`config.mk`:
```
export PLATFORM = asap7
export DESIGN_NAME = fifo_stream_reader
export DESIGN_NICKNAME = d
export VERILOG_FILES = /design/src/rtl/fifo_stream_reader.sv
export SDC_FILE = /design/constraint.sdc
export NUM_CORES = 1
export LEC_CHECK = 0
export ABC_AREA = 1
export BUFFER_PORTS_ARGS = -buffer_cell BUFx2_ASAP7_75t_R
export CAP_MARGIN = 20
export CORE_AREA = 1.2 1.2 10.9 11.1
export CORNER = WC
export CTS_CLUSTER_SIZE = 28
export DETAILED_ROUTE_END_ITERATION = 6
export DIE_AREA = 0 0 12.1 12.3
export SYNTH_ARGS = -nofsm -noshare
export SYNTH_HDL_FRONTEND = slang
export SYNTH_SLANG_ARGS = --single-unit
export TNS_END_PERCENT = 30
```
`constraint.sdc`:
```
# times in ps, capacitances in fF
create_clock -name clk -period 670 [get_ports clk]
set_clock_uncertainty 10 [all_clocks]
set_input_delay 33.5 -clock clk [delete_from_list [all_inputs] [get_ports clk]]
set_output_delay 33.5 -clock clk [all_outputs]
set_load 3 [all_outputs]
```
`src/rtl/fifo_stream_reader.sv`:
```
// fifo_stream_reader
// Read-side controller for sync_fifo. Pops words from the FIFO read port and
// presents them on a valid/ready stream. A 2-entry output buffer absorbs the
// FIFO's one-cycle read latency, so the stream sustains one beat per cycle.
// The last beat of every BURST_LEN-beat burst is tagged with m_last.
//
// Ports:
//   clk, rst          clock, synchronous active-high reset
//   en                allows new FIFO reads to be issued
//   fifo_empty        FIFO empty flag
//   fifo_rd_en        FIFO read strobe (combinational)
//   fifo_rd_data      FIFO read data, valid the cycle after fifo_rd_en
//   m_valid/m_ready   output stream handshake
//   m_data, m_last    output beat data and end-of-burst tag
//   rd_count          number of FIFO pops since reset (wraps)
//   busy              a read is in flight or the buffer holds data
module fifo_stream_reader #(
  parameter int DATA_WIDTH = 8,
  parameter int BURST_LEN  = 4,
  parameter int CNT_WIDTH  = 16
) (
  input  logic                  clk,
  input  logic                  rst,
  input  logic                  en,
  input  logic                  fifo_empty,
  output logic                  fifo_rd_en,
  input  logic [DATA_WIDTH-1:0] fifo_rd_data,
  output logic                  m_valid,
  output logic [DATA_WIDTH-1:0] m_data,
  output logic                  m_last,
  input  logic                  m_ready,
  output logic [CNT_WIDTH-1:0]  rd_count,
  output logic                  busy
);

  localparam logic [7:0] LAST_IDX = 8'(BURST_LEN - 1);

  logic [1:0]            occ_q, occ_d;
  logic                  inflight_q, inflight_d;
  logic                  head_q, head_d;
  logic                  tail_q, tail_d;
  logic [7:0]            beat_idx_q, beat_idx_d;
  logic [CNT_WIDTH-1:0]  rd_count_q, rd_count_d;
  logic [DATA_WIDTH-1:0] buf_data_q [2];
  logic [DATA_WIDTH-1:0] buf_data_d [2];
  logic                  buf_last_q [2];
  logic                  buf_last_d [2];

  logic                  pop;
  logic [2:0]            level_after_pop;

  always_comb begin
    // Outputs are forced to zero while reset is asserted, not only after it.
    m_valid  = !rst && (occ_q != 2'd0);
    m_data   = m_valid ? buf_data_q[head_q] : '0;
    m_last   = m_valid && buf_last_q[head_q];
    busy     = !rst && (inflight_q || (occ_q != 2'd0));
    rd_count = rd_count_q;

    pop = m_valid && m_ready;

    // Occupancy the buffer will have once the in-flight word lands and the
    // current beat (if any) leaves; a new read is only issued if it fits.
    level_after_pop = {1'b0, occ_q} + {2'b00, inflight_q} - {2'b00, pop};
    fifo_rd_en      = en && !fifo_empty && !rst && (level_after_pop < 3'd2);

    occ_d      = level_after_pop[1:0];
    inflight_d = fifo_rd_en;
    head_d     = head_q;
    tail_d     = tail_q;
    beat_idx_d = beat_idx_q;
    buf_data_d = buf_data_q;
    buf_last_d = buf_last_q;
    rd_count_d = rd_count_q + CNT_WIDTH'(fifo_rd_en);

    if (inflight_q) begin
      buf_data_d[tail_q] = fifo_rd_data;
      buf_last_d[tail_q] = (beat_idx_q == LAST_IDX);
      tail_d             = ~tail_q;
      beat_idx_d         = (beat_idx_q == LAST_IDX) ? 8'd0 : beat_idx_q + 8'd1;
    end

    if (pop) begin
      head_d = ~head_q;
    end
  end

  always_ff @(posedge clk) begin
    if (rst) begin
      occ_q      <= 2'd0;
      inflight_q <= 1'b0;
      head_q     <= 1'b0;
      tail_q     <= 1'b0;
      beat_idx_q <= 8'd0;
      rd_count_q <= '0;
      for (int i = 0; i < 2; i++) begin
        buf_data_q[i] <= '0;
        buf_last_q[i] <= 1'b0;
      end
    end else begin
      occ_q      <= occ_d;
      inflight_q <= inflight_d;
      head_q     <= head_d;
      tail_q     <= tail_d;
      beat_idx_q <= beat_idx_d;
      rd_count_q <= rd_count_d;
      for (int i = 0; i < 2; i++) begin
        buf_data_q[i] <= buf_data_d[i];
        buf_last_q[i] <= buf_last_d[i];
      end
    end
  end

endmodule

```
==> Implementation_results.wiki, run 1 <==
{| class="wikitable"
! Metric !! Value
|-
| Outcome || complete, no violations
|-
| First-iteration detailed-routing DRC count || 21
|-
| Register-to-register path setup slack || 114 ps
|-
| Endpoints failing hold || 0
|-
| Number of global-route vias before repair || 2401
|-
| Ports || 41
|-
| Total number of vias || 2499
|-
| Final core utilization || 45.57%
|-
| Diodes inserted || 0
|-
| Static Leak || 537.9 nW
|-
| Final global-route overflow total || 0
|-
| Placer Congestion || 0.5308
|-
| RR Startpoint || occ_q[0]
|-
| Post-synthesis instance area || 36.38 um^2
|-
| Worst EP arrival || 517 ps
|-
| Highest achievable clock rate || 1785 MHz
|-
| Number of pins exceeding their max-slew limit in the final report || 0
|-
| Hold Startpoint || fifo_empty
|-
| Accumulated negative setup slack || 0 ps
|-
| Warning count from the yosys run || 1
|-
| Critical path launch point type || flip-flop
|-
| Synthesized net count || 316
|-
| Fin crit period || 560.2 ps
|-
| Crit Path Max Fanout || 6
|-
| CTS buffer count || 5
|-
| Cell Rows || 36
|-
| Crit Path Category || reg2out
|-
| Setup repair after global routing missed its margin || no
|-
| Minimum hold slack || 4.572 ps
|-
| Per-cell routed wire length || 1.475 um
|-
| Slew at the pin with the worst max-slew slack || 187.9 ps
|-
| Maximum vdd ir drop || 1.004 mV
|-
| Maximum level of the CTS H-tree || 2
|-
| Setup-failing EPs final || 0
|-
| Largest net degree at the start of global routing || 25
|-
| Total die area || 148.8 um^2
|-
| Most used cells in the layout excluding fill and tap cells || INVx1_ASAP7_75t_R, BUFx2_ASAP7_75t_R, DFFHQNx1_ASAP7_75t_R, OA21x2_ASAP7_75t_R, NAND2x1_ASAP7_75t_R
|-
| Effective utilization at floorplan || 38.94%
|-
| Sequential-to-total area share from yosys stat || 37.68%
|-
| Worst-case reg-to-reg path depth || 10
|-
| Reg2Reg Capture Point || rd_count[7]
|-
| Max transition margin || 41.29%
|-
| Clock-pin slew on the worst setup and hold paths || 65 ps
|-
| Chip width || 12.10 um
|-
| Clock root buffer || BUFx2_ASAP7_75t_R
|-
| Final wirelength || 637 um
|-
| Post-DP HPWL || 471.6 um
|-
| Syn avg cell area || 0.1201 um^2
|-
| Capturing element type of the critical path || output pin
|-
| Clock Latency Late Sink || 83 ps
|-
| Type of the tightest min-delay check || in2reg
|-
| Global-route wire length before repair || 1064 um
|-
| TritonCTS clock tree || built
|-
| Count of distinct cell types in the synthesized netlist || 27
|-
| Maximum buffer depth of the clock tree || 2
|-
| DRC || 0
|-
| Via count normalized by instance count || 5.785
|-
| Area growth syn-to-layout || 17.03%
|-
| Total number of clock tree sinks || 47
|-
| Die extent in y || 12.30 um
|-
| Count of antenna-violating nets left after detailed routing || 0
|-
| GR Util All Layers || 5.419%
|-
| Count of buffers from port buffering || 40
|-
| Layout cell share with drive strength beyond 1 || 35.00%
|-
| Required time of the worst setup path || 627 ps
|-
| Destination of the worst hold path || inflight_q
|-
| Count of mapped cells out of synthesis || 303
|-
| Power density over the cells || 2750 nW/um^2
|-
| Number of max-cap violations || 0
|-
| Area of the core || 93.43 um^2
|-
| Hold Path Stages || 5
|-
| First-pass iteration count of the detailed router || 3
|-
| Share of the clock period used by the worst path after layout || 83.62%
|-
| Most common cell after layout, fill and taps aside || INVx1_ASAP7_75t_R
|-
| Final net count || 372
|-
| Flop and latch count out of synthesis || 47
|}
## Yosys cell counts, drive strengths merged
cell / number / area (um^2)
AO21: 20 / 1.750
OA21: 38 / 3.878
DFFHQN: 47 / 13.71
AOI211: 1 / 0.1750
XOR2: 5 / 0.8311
NAND2: 27 / 2.420
AND5: 2 / 0.2333
NAND3: 8 / 1.545
AND2: 5 / 0.4374
AO221: 1 / 0.1458
AND4: 3 / 0.3062
AOI21: 16 / 1.866
OR3: 2 / 0.1750
AND3: 16 / 1.400
NOR2: 24 / 2.449
BUF: 10 / 0.9477
INV: 69 / 3.076
OR2: 2 / 0.1750
OAI21: 6 / 0.6998
NOR3: 1 / 0.1604
## area by class of cell
type	instances	area, um^2
sequential	47	13.71
inverter	69	3.076
fill	531	50.86
tap	72	2.100
timing repair buffer	59	4.374
multi-input combinational	177	18.65
clock buffer	8	0.6707
## worst max path at each step
stage	depth (start not counted)	slack, ps	to	startpoint
2_1_floorplan	11	124	rd_count[9]	occ_q[0]
3_3_place_gp	10	132	rd_count[9]	occ_q[0]
3_5_place_dp	10	124	rd_count[9]	occ_q[0]
4_1_cts	8	105	fifo_rd_en	occ_q[0]
5_1_grt	8	79	fifo_rd_en	occ_q[0]
6_report	8	110	fifo_rd_en	occ_q[0]
## sequential cells by signal, indices dropped and copies added, names as in the netlist
signal / flops
inflight_q: 1
tail_q: 1
buf_last_q: 2
beat_idx_q: 8
buf_data_q: 16
rd_count: 16
occ_q: 2
head_q: 1
## logic make-up (layout without fill, tap and decap cells)
group / Yosys count / after routing / share of synthesized area [%]
AOI/OAI and AO/OA: 82 / 82 / 23.41
xor gates and xnor gates: 5 / 5 / 2.285
buffers and inverters: 79 / 136 / 11.06
DFF: 47 / 47 / 37.68
and+or+nand+nor: 90 / 90 / 25.57
## power by group
group          internal [mW]  switching [mW]
Sequential            0.0676         0.00174
Clock                 0.0113          0.0203
Combinational        0.00709         0.00855
Total                 0.0860          0.0306
## layer usage
| layer | up-vias | global-route usage, % | wire, um |
|---|---|---|---|
| M7 | - | 0 | 0 |
| M2 | 1314 | 11.99 | 270 |
| M5 | 0 | 2.055 | 32 |
| M3 | 88 | 11.03 | 310 |
| M6 | 0 | 0 | 0 |
| M1 | 1059 | - | - |
| M4 | 38 | 1.245 | 24 |
## repair_timing
action,4_1_cts,5_1_grt
hold endpoints to repair,17,0
hold buffers,17,0
gates resized for setup,0,0
setup buffers,0,0
## worst max-delay path, cell delays in order, from the launching register on
cell                  delay (ps)
DFFHQNx1_ASAP7_75t_R         124
AOI21x1_ASAP7_75t_R           59
AOI21x1_ASAP7_75t_R           34
NAND2x2_ASAP7_75t_R           38
INVx4_ASAP7_75t_R             21
NOR2x2_ASAP7_75t_R            21
INVx2_ASAP7_75t_R             17
AOI21x1_ASAP7_75t_R           58
BUFx2_ASAP7_75t_R             59
## per-stage QoR
step / cell area, um^2 / worst slack (ps) / power [mW] / cells
6_report: 42.57 / 109.8 / 0.1171 / 432
4_1_cts: 42.57 / 105.4 / 0.1183 / 432
3_5_place_dp: 40.66 / 124.3 / 0.08708 / 407
5_1_grt: 42.57 / 78.83 / 0.1211 / 432
2_1_floorplan: 36.38 / 123.7 / 0.08477 / 303
3_3_place_gp: 40.66 / 131.7 / 0.08704 / 407
Power figures use the tool's default switching activity.
==> run 2: changes to the inputs <==
Clock period 670 ps to 497 ps, I/O delays scaled along.
==> run 2 against run 1 <==
Wire length grew 1.1%. Critical path depth grew 2. Power grew 50%. Largest cell class unchanged. Highest routed layer unchanged. Worst setup slack lost 99 ps. Sequential share of layout area shrank 1.3 points.
==> Implementation_results.wiki, run 2 (synthesis results as in run 1) <==
{| class="wikitable"
! Metric !! Value
|-
| Capturing element type of the critical path || flip-flop (was output pin)
|-
| Maximum vdd ir drop || 1.974 mV (was 1.004 mV)
|-
| Endpoints failing hold || 0 (unchanged)
|-
| Clock root buffer || BUFx2_ASAP7_75t_R (unchanged)
|-
| Effective utilization at floorplan || 38.94% (unchanged)
|-
| Total number of vias || 2572 (was 2499)
|-
| Cell Rows || 36 (unchanged)
|-
| DRC || 0 (unchanged)
|-
| Chip width || 12.10 um (unchanged)
|-
| Ports || 41 (unchanged)
|-
| Fill cell instance count of the final layout || 523 (was 531)
|-
| Fin crit period || 486.6 ps
|-
| Clock Latency Late Sink || 86 ps (was 83 ps)
|-
| Reg area || 13.71 um^2 (unchanged)
|-
| Number of global-route vias before repair || 2502 (was 2401)
|-
| CTS buffer count || 5 (unchanged)
|-
| Detailed-routed wire length on M3 || 311 um (was 310 um)
|-
| Outcome || complete, no violations (unchanged)
|-
| Worst EP arrival || 549 ps (was 517 ps)
|-
| Most common cell after layout, fill and taps aside || BUFx2_ASAP7_75t_R (was INVx1_ASAP7_75t_R)
|-
| Final wirelength || 644 um (was 637 um)
|-
| Largest net degree at the start of global routing || 19 (was 25)
|-
| Maximum buffer depth of the clock tree || 2 (unchanged)
|-
| Setup repair after global routing missed its margin || yes (was no)
|-
| Required time of the worst setup path || 560 ps (was 627 ps)
|-
| Multi-input logic area || 18.71 um^2 (was 18.65 um^2)
|-
| Die extent in y || 12.30 um (unchanged)
|-
| Count of buffers from port buffering || 40 (unchanged)
|-
| Final net count || 391 (was 372)
|-
| Maximum level of the CTS H-tree || 2 (unchanged)
|-
| Max transition margin || 46.56% (was 41.29%)
|-
| Diodes inserted || 0 (unchanged)
|-
| Most used cells in the layout excluding fill and tap cells || BUFx2_ASAP7_75t_R, INVx1_ASAP7_75t_R, DFFHQNx1_ASAP7_75t_R, OA21x2_ASAP7_75t_R, NAND2x1_ASAP7_75t_R (was INVx1_ASAP7_75t_R, BUFx2_ASAP7_75t_R, DFFHQNx1_ASAP7_75t_R, OA21x2_ASAP7_75t_R, NAND2x1_ASAP7_75t_R)
|-
| Detail Route M4 WL || 27 um (was 24 um)
|-
| Placer Congestion || 0.5365 (was 0.5308)
|-
| First-pass iteration count of the detailed router || 2 (was 3)
|-
| Wl on M2 || 271 um (was 270 um)
|-
| Static Leak || 576.2 nW (was 537.9 nW)
|-
| Clock-pin slew on the worst setup and hold paths || 71 ps (was 65 ps)
|-
| Share of the clock period used by the worst path after layout || 97.90%
|-
| Total number of clock tree sinks || 47 (unchanged)
|-
| Via count normalized by instance count || 5.703 (was 5.785)
|-
| Global-route wire length before repair || 1094 um (was 1064 um)
|-
| Critical path launch point type || flip-flop (unchanged)
|-
| Number of pins exceeding their max-slew limit in the final report || 0 (unchanged)
|-
| TritonCTS clock tree || built (unchanged)
|-
| Setup-failing EPs final || 0 (unchanged)
|-
| Number of max-cap violations || 0 (unchanged)
|-
| Layout cell share with drive strength beyond 1 || 38.79% (was 35.00%)
|-
| Crit Path Category || reg2reg (was reg2out)
|-
| Post-DP HPWL || 481.9 um (was 471.6 um)
|-
| Slew at the pin with the worst max-slew slack || 171.0 ps (was 187.9 ps)
|-
| Accumulated negative setup slack || 0 ps (unchanged)
|-
| Final global-route overflow total || 0 (unchanged)
|-
| Total die area || 148.8 um^2 (unchanged)
|-
| Type of the tightest min-delay check || in2reg (unchanged)
|-
| First-iteration detailed-routing DRC count || 57 (was 21)
|-
| Area growth syn-to-layout || 22.00% (was 17.03%)
|-
| Per-cell routed wire length || 1.428 um (was 1.475 um)
|-
| GR Util All Layers || 5.497% (was 5.419%)
|-
| Highest achievable clock rate || 2055 MHz
|-
| Crit Path Max Fanout || 5 (was 6)
|-
| Area of the core || 93.43 um^2 (unchanged)
|-
| Count of antenna-violating nets left after detailed routing || 0 (unchanged)
|-
| Minimum hold slack || 5.344 ps (was 4.572 ps)
|-
| Power density over the cells || 3970 nW/um^2 (was 2750 nW/um^2)
|}
-- run 2: path summary, 6_finish.rpt --
| check | start | to | slack [ps] | cells past startpoint |
|---|---|---|---|---|
| setup / recovery | occ_q[0] | rd_count[12] | 10 | 10 |
| hold / removal | rst | rd_count[2] | 5 | 4 |
| setup reg to reg | occ_q[0] | rd_count[12] | 10 | 10 |
| hold reg to reg | rd_count[2] | rd_count[2] | 75 | 1 |
-- run 2: critical path, cell delays in order (launching register included) --
cell and delay [ps]:
DFFHQNx1_ASAP7_75t_R 113, AOI21x1_ASAP7_75t_R 32, BUFx3_ASAP7_75t_R 34, AND4x1_ASAP7_75t_R 56, OAI21x1_ASAP7_75t_R 26, AOI21x1_ASAP7_75t_R 49, BUFx3_ASAP7_75t_R 48, NAND3x2_ASAP7_75t_R 21
NOR2x2_ASAP7_75t_R 24, XOR2x2_ASAP7_75t_R 43, NOR2x1_ASAP7_75t_R 15
-- run 2: report_power, final --
part	switching (mW)	total [mW]	internal (mW)
sequential	0.00131	0.0926	0.0911
clock	0.0290	0.0586	0.0296
combinational	0.0131	0.0250	0.0114
total	0.0435	0.176	0.132
-- run 2: routing by layer --
layer | part of all wire [%] | track usage [%]
M2 | 42 | 11.91
M3 | 48 | 11.58
M4 | 4.2 | 1.271
M5 | 5.1 | 1.833
M6 | 0 | 0
M7 | 0 | 0
-- run 2: cell type report --
| cell class | instances | area share, % |
|---|---|---|
| clock buffers | 8 | 2.332 |
| inverters | 69 | 6.965 |
| multi-input cells | 177 | 42.15 |
| flip-flops and latches | 47 | 30.88 |
| well taps | 72 | 4.731 |
| repair buffers | 78 | 12.94 |
-- run 2: stage by stage --
| stage | instance area (um^2) | cells | total power, mW | worst slack (ps) | util (%) |
|---|---|---|---|---|---|
| detailed placement | 41.32 | 417 | 0.1181 | 6.501 | 44.23 |
| floorplan | 36.38 | 303 | 0.1141 | -44.56 | - |
| finish | 44.38 | 451 | 0.1762 | 10.44 | 47.50 |
| global route | 44.38 | 451 | 0.1818 | -9.039 | 47.50 |
| CTS | 44.05 | 448 | 0.1767 | 0.3853 | 47.14 |
| global placement | 41.32 | 417 | 0.1181 | 14.93 | 44.23 |
-- run 2: what timing repair did --
action	4_1_cts	5_1_grt
resized for setup	0	4
hold buffers	20	2
pin swaps	0	4
setup buffers	3	1
hold endpoints to repair	22	3
endpoints found under the setup margin	4	7
==> run 3: changes to the inputs <==
Settings changed: CORE_AREA 1.2 1.2 10.9 11.1 to 1.2 1.2 9.7 9.9, DIE_AREA 0 0 12.1 12.3 to 0 0 10.9 11.1, PLACE_DENSITY from default to 0.77.
==> run 3 against run 2 <==
Final cell count down 2.0%. Largest power group unchanged. Final area down 1.1%. Register-to-register slack better by 3 ps. Wire length up 0.31%. Critical endpoint is now rd_count[9]. Power down 7.5%. Non-clock buffer count up 1.
==> Implementation_results.wiki, run 3 (synthesis results as in run 1) <==
{| class="wikitable"
! Metric !! Value
|-
| Detailed-routed wire length on M3 || 313 um (was 311 um)
|-
| Launch point of the critical path || occ_q[0] (unchanged)
|-
| Placer Congestion || 0.5189 (was 0.5365)
|-
| Type of the tightest min-delay check || in2reg (unchanged)
|-
| Total number of clock tree sinks || 47 (unchanged)
|-
| Endpoints failing hold || 0 (unchanged)
|-
| Worst path slowest cell || DFFHQNx1_ASAP7_75t_R (unchanged)
|-
| Ordered cell list for the critical path || AOI21x1 -> AOI21x1 -> NAND2x2 -> INVx4 -> OAI21x1 -> AOI21x1 -> NAND3x2 -> NOR2x2 -> XOR2x1 -> NOR2x2 (was AOI21x1 -> BUFx3 -> AND4x1 -> OAI21x1 -> AOI21x1 -> BUFx3 -> NAND3x2 -> NOR2x2 -> XOR2x2 -> NOR2x1)
|-
| Total number of vias || 2592 (was 2572)
|-
| Crit Path Max Fanout || 5 (unchanged)
|-
| Setup-failing EPs final || 0 (unchanged)
|-
| Highest achievable clock rate || 2067 MHz (was 2055 MHz)
|-
| Final wirelength || 646 um (was 644 um)
|-
| Number of global-route vias before repair || 2537 (was 2502)
|-
| Worst-case reg-to-reg path depth || 10 (unchanged)
|-
| Maximum buffer depth of the clock tree || 2 (unchanged)
|-
| Count of buffers from port buffering || 40 (unchanged)
|-
| Worst EP arrival || 538 ps (was 549 ps)
|-
| Final setup margin || 13.13 ps (was 10.44 ps)
|-
| Cell Rows || 31 (was 36)
|-
| Static Leak || 573.9 nW (was 576.2 nW)
|-
| Effective utilization at floorplan || 51.59% (was 38.94%)
|-
| Crit path capture || rd_count[9] (was rd_count[12])
|-
| Delay contributed by the slowest stage of the critical path || 98 ps (was 113 ps)
|-
| Outcome || complete, no violations (unchanged)
|-
| Count of antenna-violating nets left after detailed routing || 0 (unchanged)
|-
| DRC || 0 (unchanged)
|-
| Area of the core || 70.51 um^2 (was 93.43 um^2)
|-
| Post-DP HPWL || 481.2 um (was 481.9 um)
|-
| Die extent in y || 11.10 um (was 12.30 um)
|-
| Most used cells in the layout excluding fill and tap cells || BUFx2_ASAP7_75t_R, INVx1_ASAP7_75t_R, DFFHQNx1_ASAP7_75t_R, OA21x2_ASAP7_75t_R, NAND2x1_ASAP7_75t_R (unchanged)
|-
| Clock-pin slew on the worst setup and hold paths || 62 ps (was 71 ps)
|-
| Worst slack at placement || 3.303 ps (was 6.501 ps)
|-
| Capturing element type of the critical path || flip-flop (unchanged)
|-
| Largest net degree at the start of global routing || 18 (was 19)
|-
| Wl on M2 || 272 um (was 271 um)
|-
| Fin crit period || 483.9 ps (was 486.6 ps)
|-
| Area growth syn-to-layout || 20.64% (was 22.00%)
|-
| Required time of the worst setup path || 551 ps (was 560 ps)
|-
| RR Startpoint || occ_q[0] (unchanged)
|-
| Maximum level of the CTS H-tree || 2 (unchanged)
|-
| Multi-input logic area || 18.71 um^2 (unchanged)
|-
| GR Util All Layers || 6.762% (was 5.497%)
|-
| Clock root buffer || BUFx2_ASAP7_75t_R (unchanged)
|-
| Reg area || 13.71 um^2 (unchanged)
|-
| Total die area || 121.0 um^2 (was 148.8 um^2)
|-
| Critical path launch point type || flip-flop (unchanged)
|-
| Detail Route M4 WL || 39 um (was 27 um)
|-
| Reg2Reg Capture Point || rd_count[9] (was rd_count[12])
|-
| TritonCTS clock tree || built (unchanged)
|-
| Most frequent cell on the critical path || AOI21x1_ASAP7_75t_R
|-
| Placed Cells || 407 (was 417)
|-
| Fill cell instance count of the final layout || 385 (was 523)
|-
| Slew at the pin with the worst max-slew slack || 167.4 ps (was 171.0 ps)
|-
| Crit Path Category || reg2reg (unchanged)
|-
| Maximum vdd ir drop || 1.187 mV (was 1.974 mV)
|-
| Per-cell routed wire length || 1.462 um (was 1.428 um)
|-
| Final core utilization || 62.24% (was 47.50%)
|-
| Register-to-register path setup slack || 13 ps (was 10 ps)
|-
| Global-route wire length before repair || 1097 um (was 1094 um)
|-
| Final net count || 392 (was 391)
|-
| Layout cell share with drive strength beyond 1 || 38.68% (was 38.79%)
|-
| CTS buffer count || 5 (unchanged)
|-
| Number of pins exceeding their max-slew limit in the final report || 0 (unchanged)
|-
| First-iteration detailed-routing DRC count || 37 (was 57)
|-
| Most common cell after layout, fill and taps aside || BUFx2_ASAP7_75t_R (unchanged)
|-
| Clock Latency Late Sink || 83 ps (was 86 ps)
|-
| Via count normalized by instance count || 5.864 (was 5.703)
|-
| Diodes inserted || 0 (unchanged)
|-
| Chip width || 10.90 um (was 12.10 um)
|-
| Share of the clock period used by the worst path after layout || 97.36% (was 97.90%)
|-
| Final global-route overflow total || 0 (unchanged)
|-
| First-pass iteration count of the detailed router || 2 (unchanged)
|-
| Number of max-cap violations || 0 (unchanged)
|-
| Max transition margin || 47.69% (was 46.56%)
|-
| Power density over the cells || 3715 nW/um^2 (was 3970 nW/um^2)
|-
| Post-Layout Cell Count || 442 (was 451)
|-
| Ports || 41 (unchanged)
|}
## run 3: how the worst min path moves through the flow
stage | cells after the start | slack [ps] | startpoint | endpoint
floorplan | 1 | 32 | fifo_rd_data[0] | buf_data_q[0]
global placement | 2 | 60 | fifo_rd_data[0] | buf_data_q[8]
detailed placement | 2 | 60 | fifo_rd_data[0] | buf_data_q[0]
CTS | 6 | 3 | en | inflight_q
global route | 6 | 3 | en | inflight_q
finish | 6 | 2 | en | inflight_q
## run 3: final cells by class
cell class | instances | share of cell area, %
clock buffers | 8 | 1.628
inverters | 69 | 7.010
multi-input cells | 177 | 42.62
flip-flops and latches | 47 | 31.23
well taps | 62 | 4.120
repair buffers | 79 | 13.39
## run 3: layer usage
| layer | global-route usage (%) | share of wire, % |
|---|---|---|
| M7 | 0 | 0 |
| M6 | 0 | 0 |
| M5 | 2.103 | 3.1 |
| M4 | 1.993 | 6.0 |
| M3 | 13.57 | 48 |
| M2 | 15.11 | 42 |
## run 3: critical path, delay by kind of cell (launching register included)
family	cells	cell delay [ps]
simple gates	4	147
xor+xnor	1	48
compound gates	4	138
buf+inv	1	21
flops	1	98
## run 3: report_power, final
part           switching (mW)  internal [mW]  leakage (nW)  total (mW)
logic                  0.0134         0.0116           443      0.0255
clock network          0.0275         0.0177          10.8      0.0453
registers             0.00111         0.0911           120      0.0923
## run 3: through the flow
step | setup TNS, ps | total power, mW | instance area (um^2) | hold slack [ps]
after floorplan | -296.5 | 0.1141 | 36.38 | 31.99
after global placement | 0 | 0.1181 | 41.04 | 60.13
after detailed placement | 0 | 0.1184 | 41.04 | 59.97
after CTS | 0 | 0.1625 | 43.30 | 2.885
after global routing | -6.303 | 0.1678 | 43.89 | 2.680
final | 0 | 0.1630 | 43.89 | 1.865
## run 3: repair_timing
action                                 4_1_cts  5_1_grt
endpoints found under the hold margin       18        0
resized for setup                            1        2
pin swaps                                    1        9
setup endpoints to repair                    4        6
setup buffers                                2        6
hold buffers                                19        0
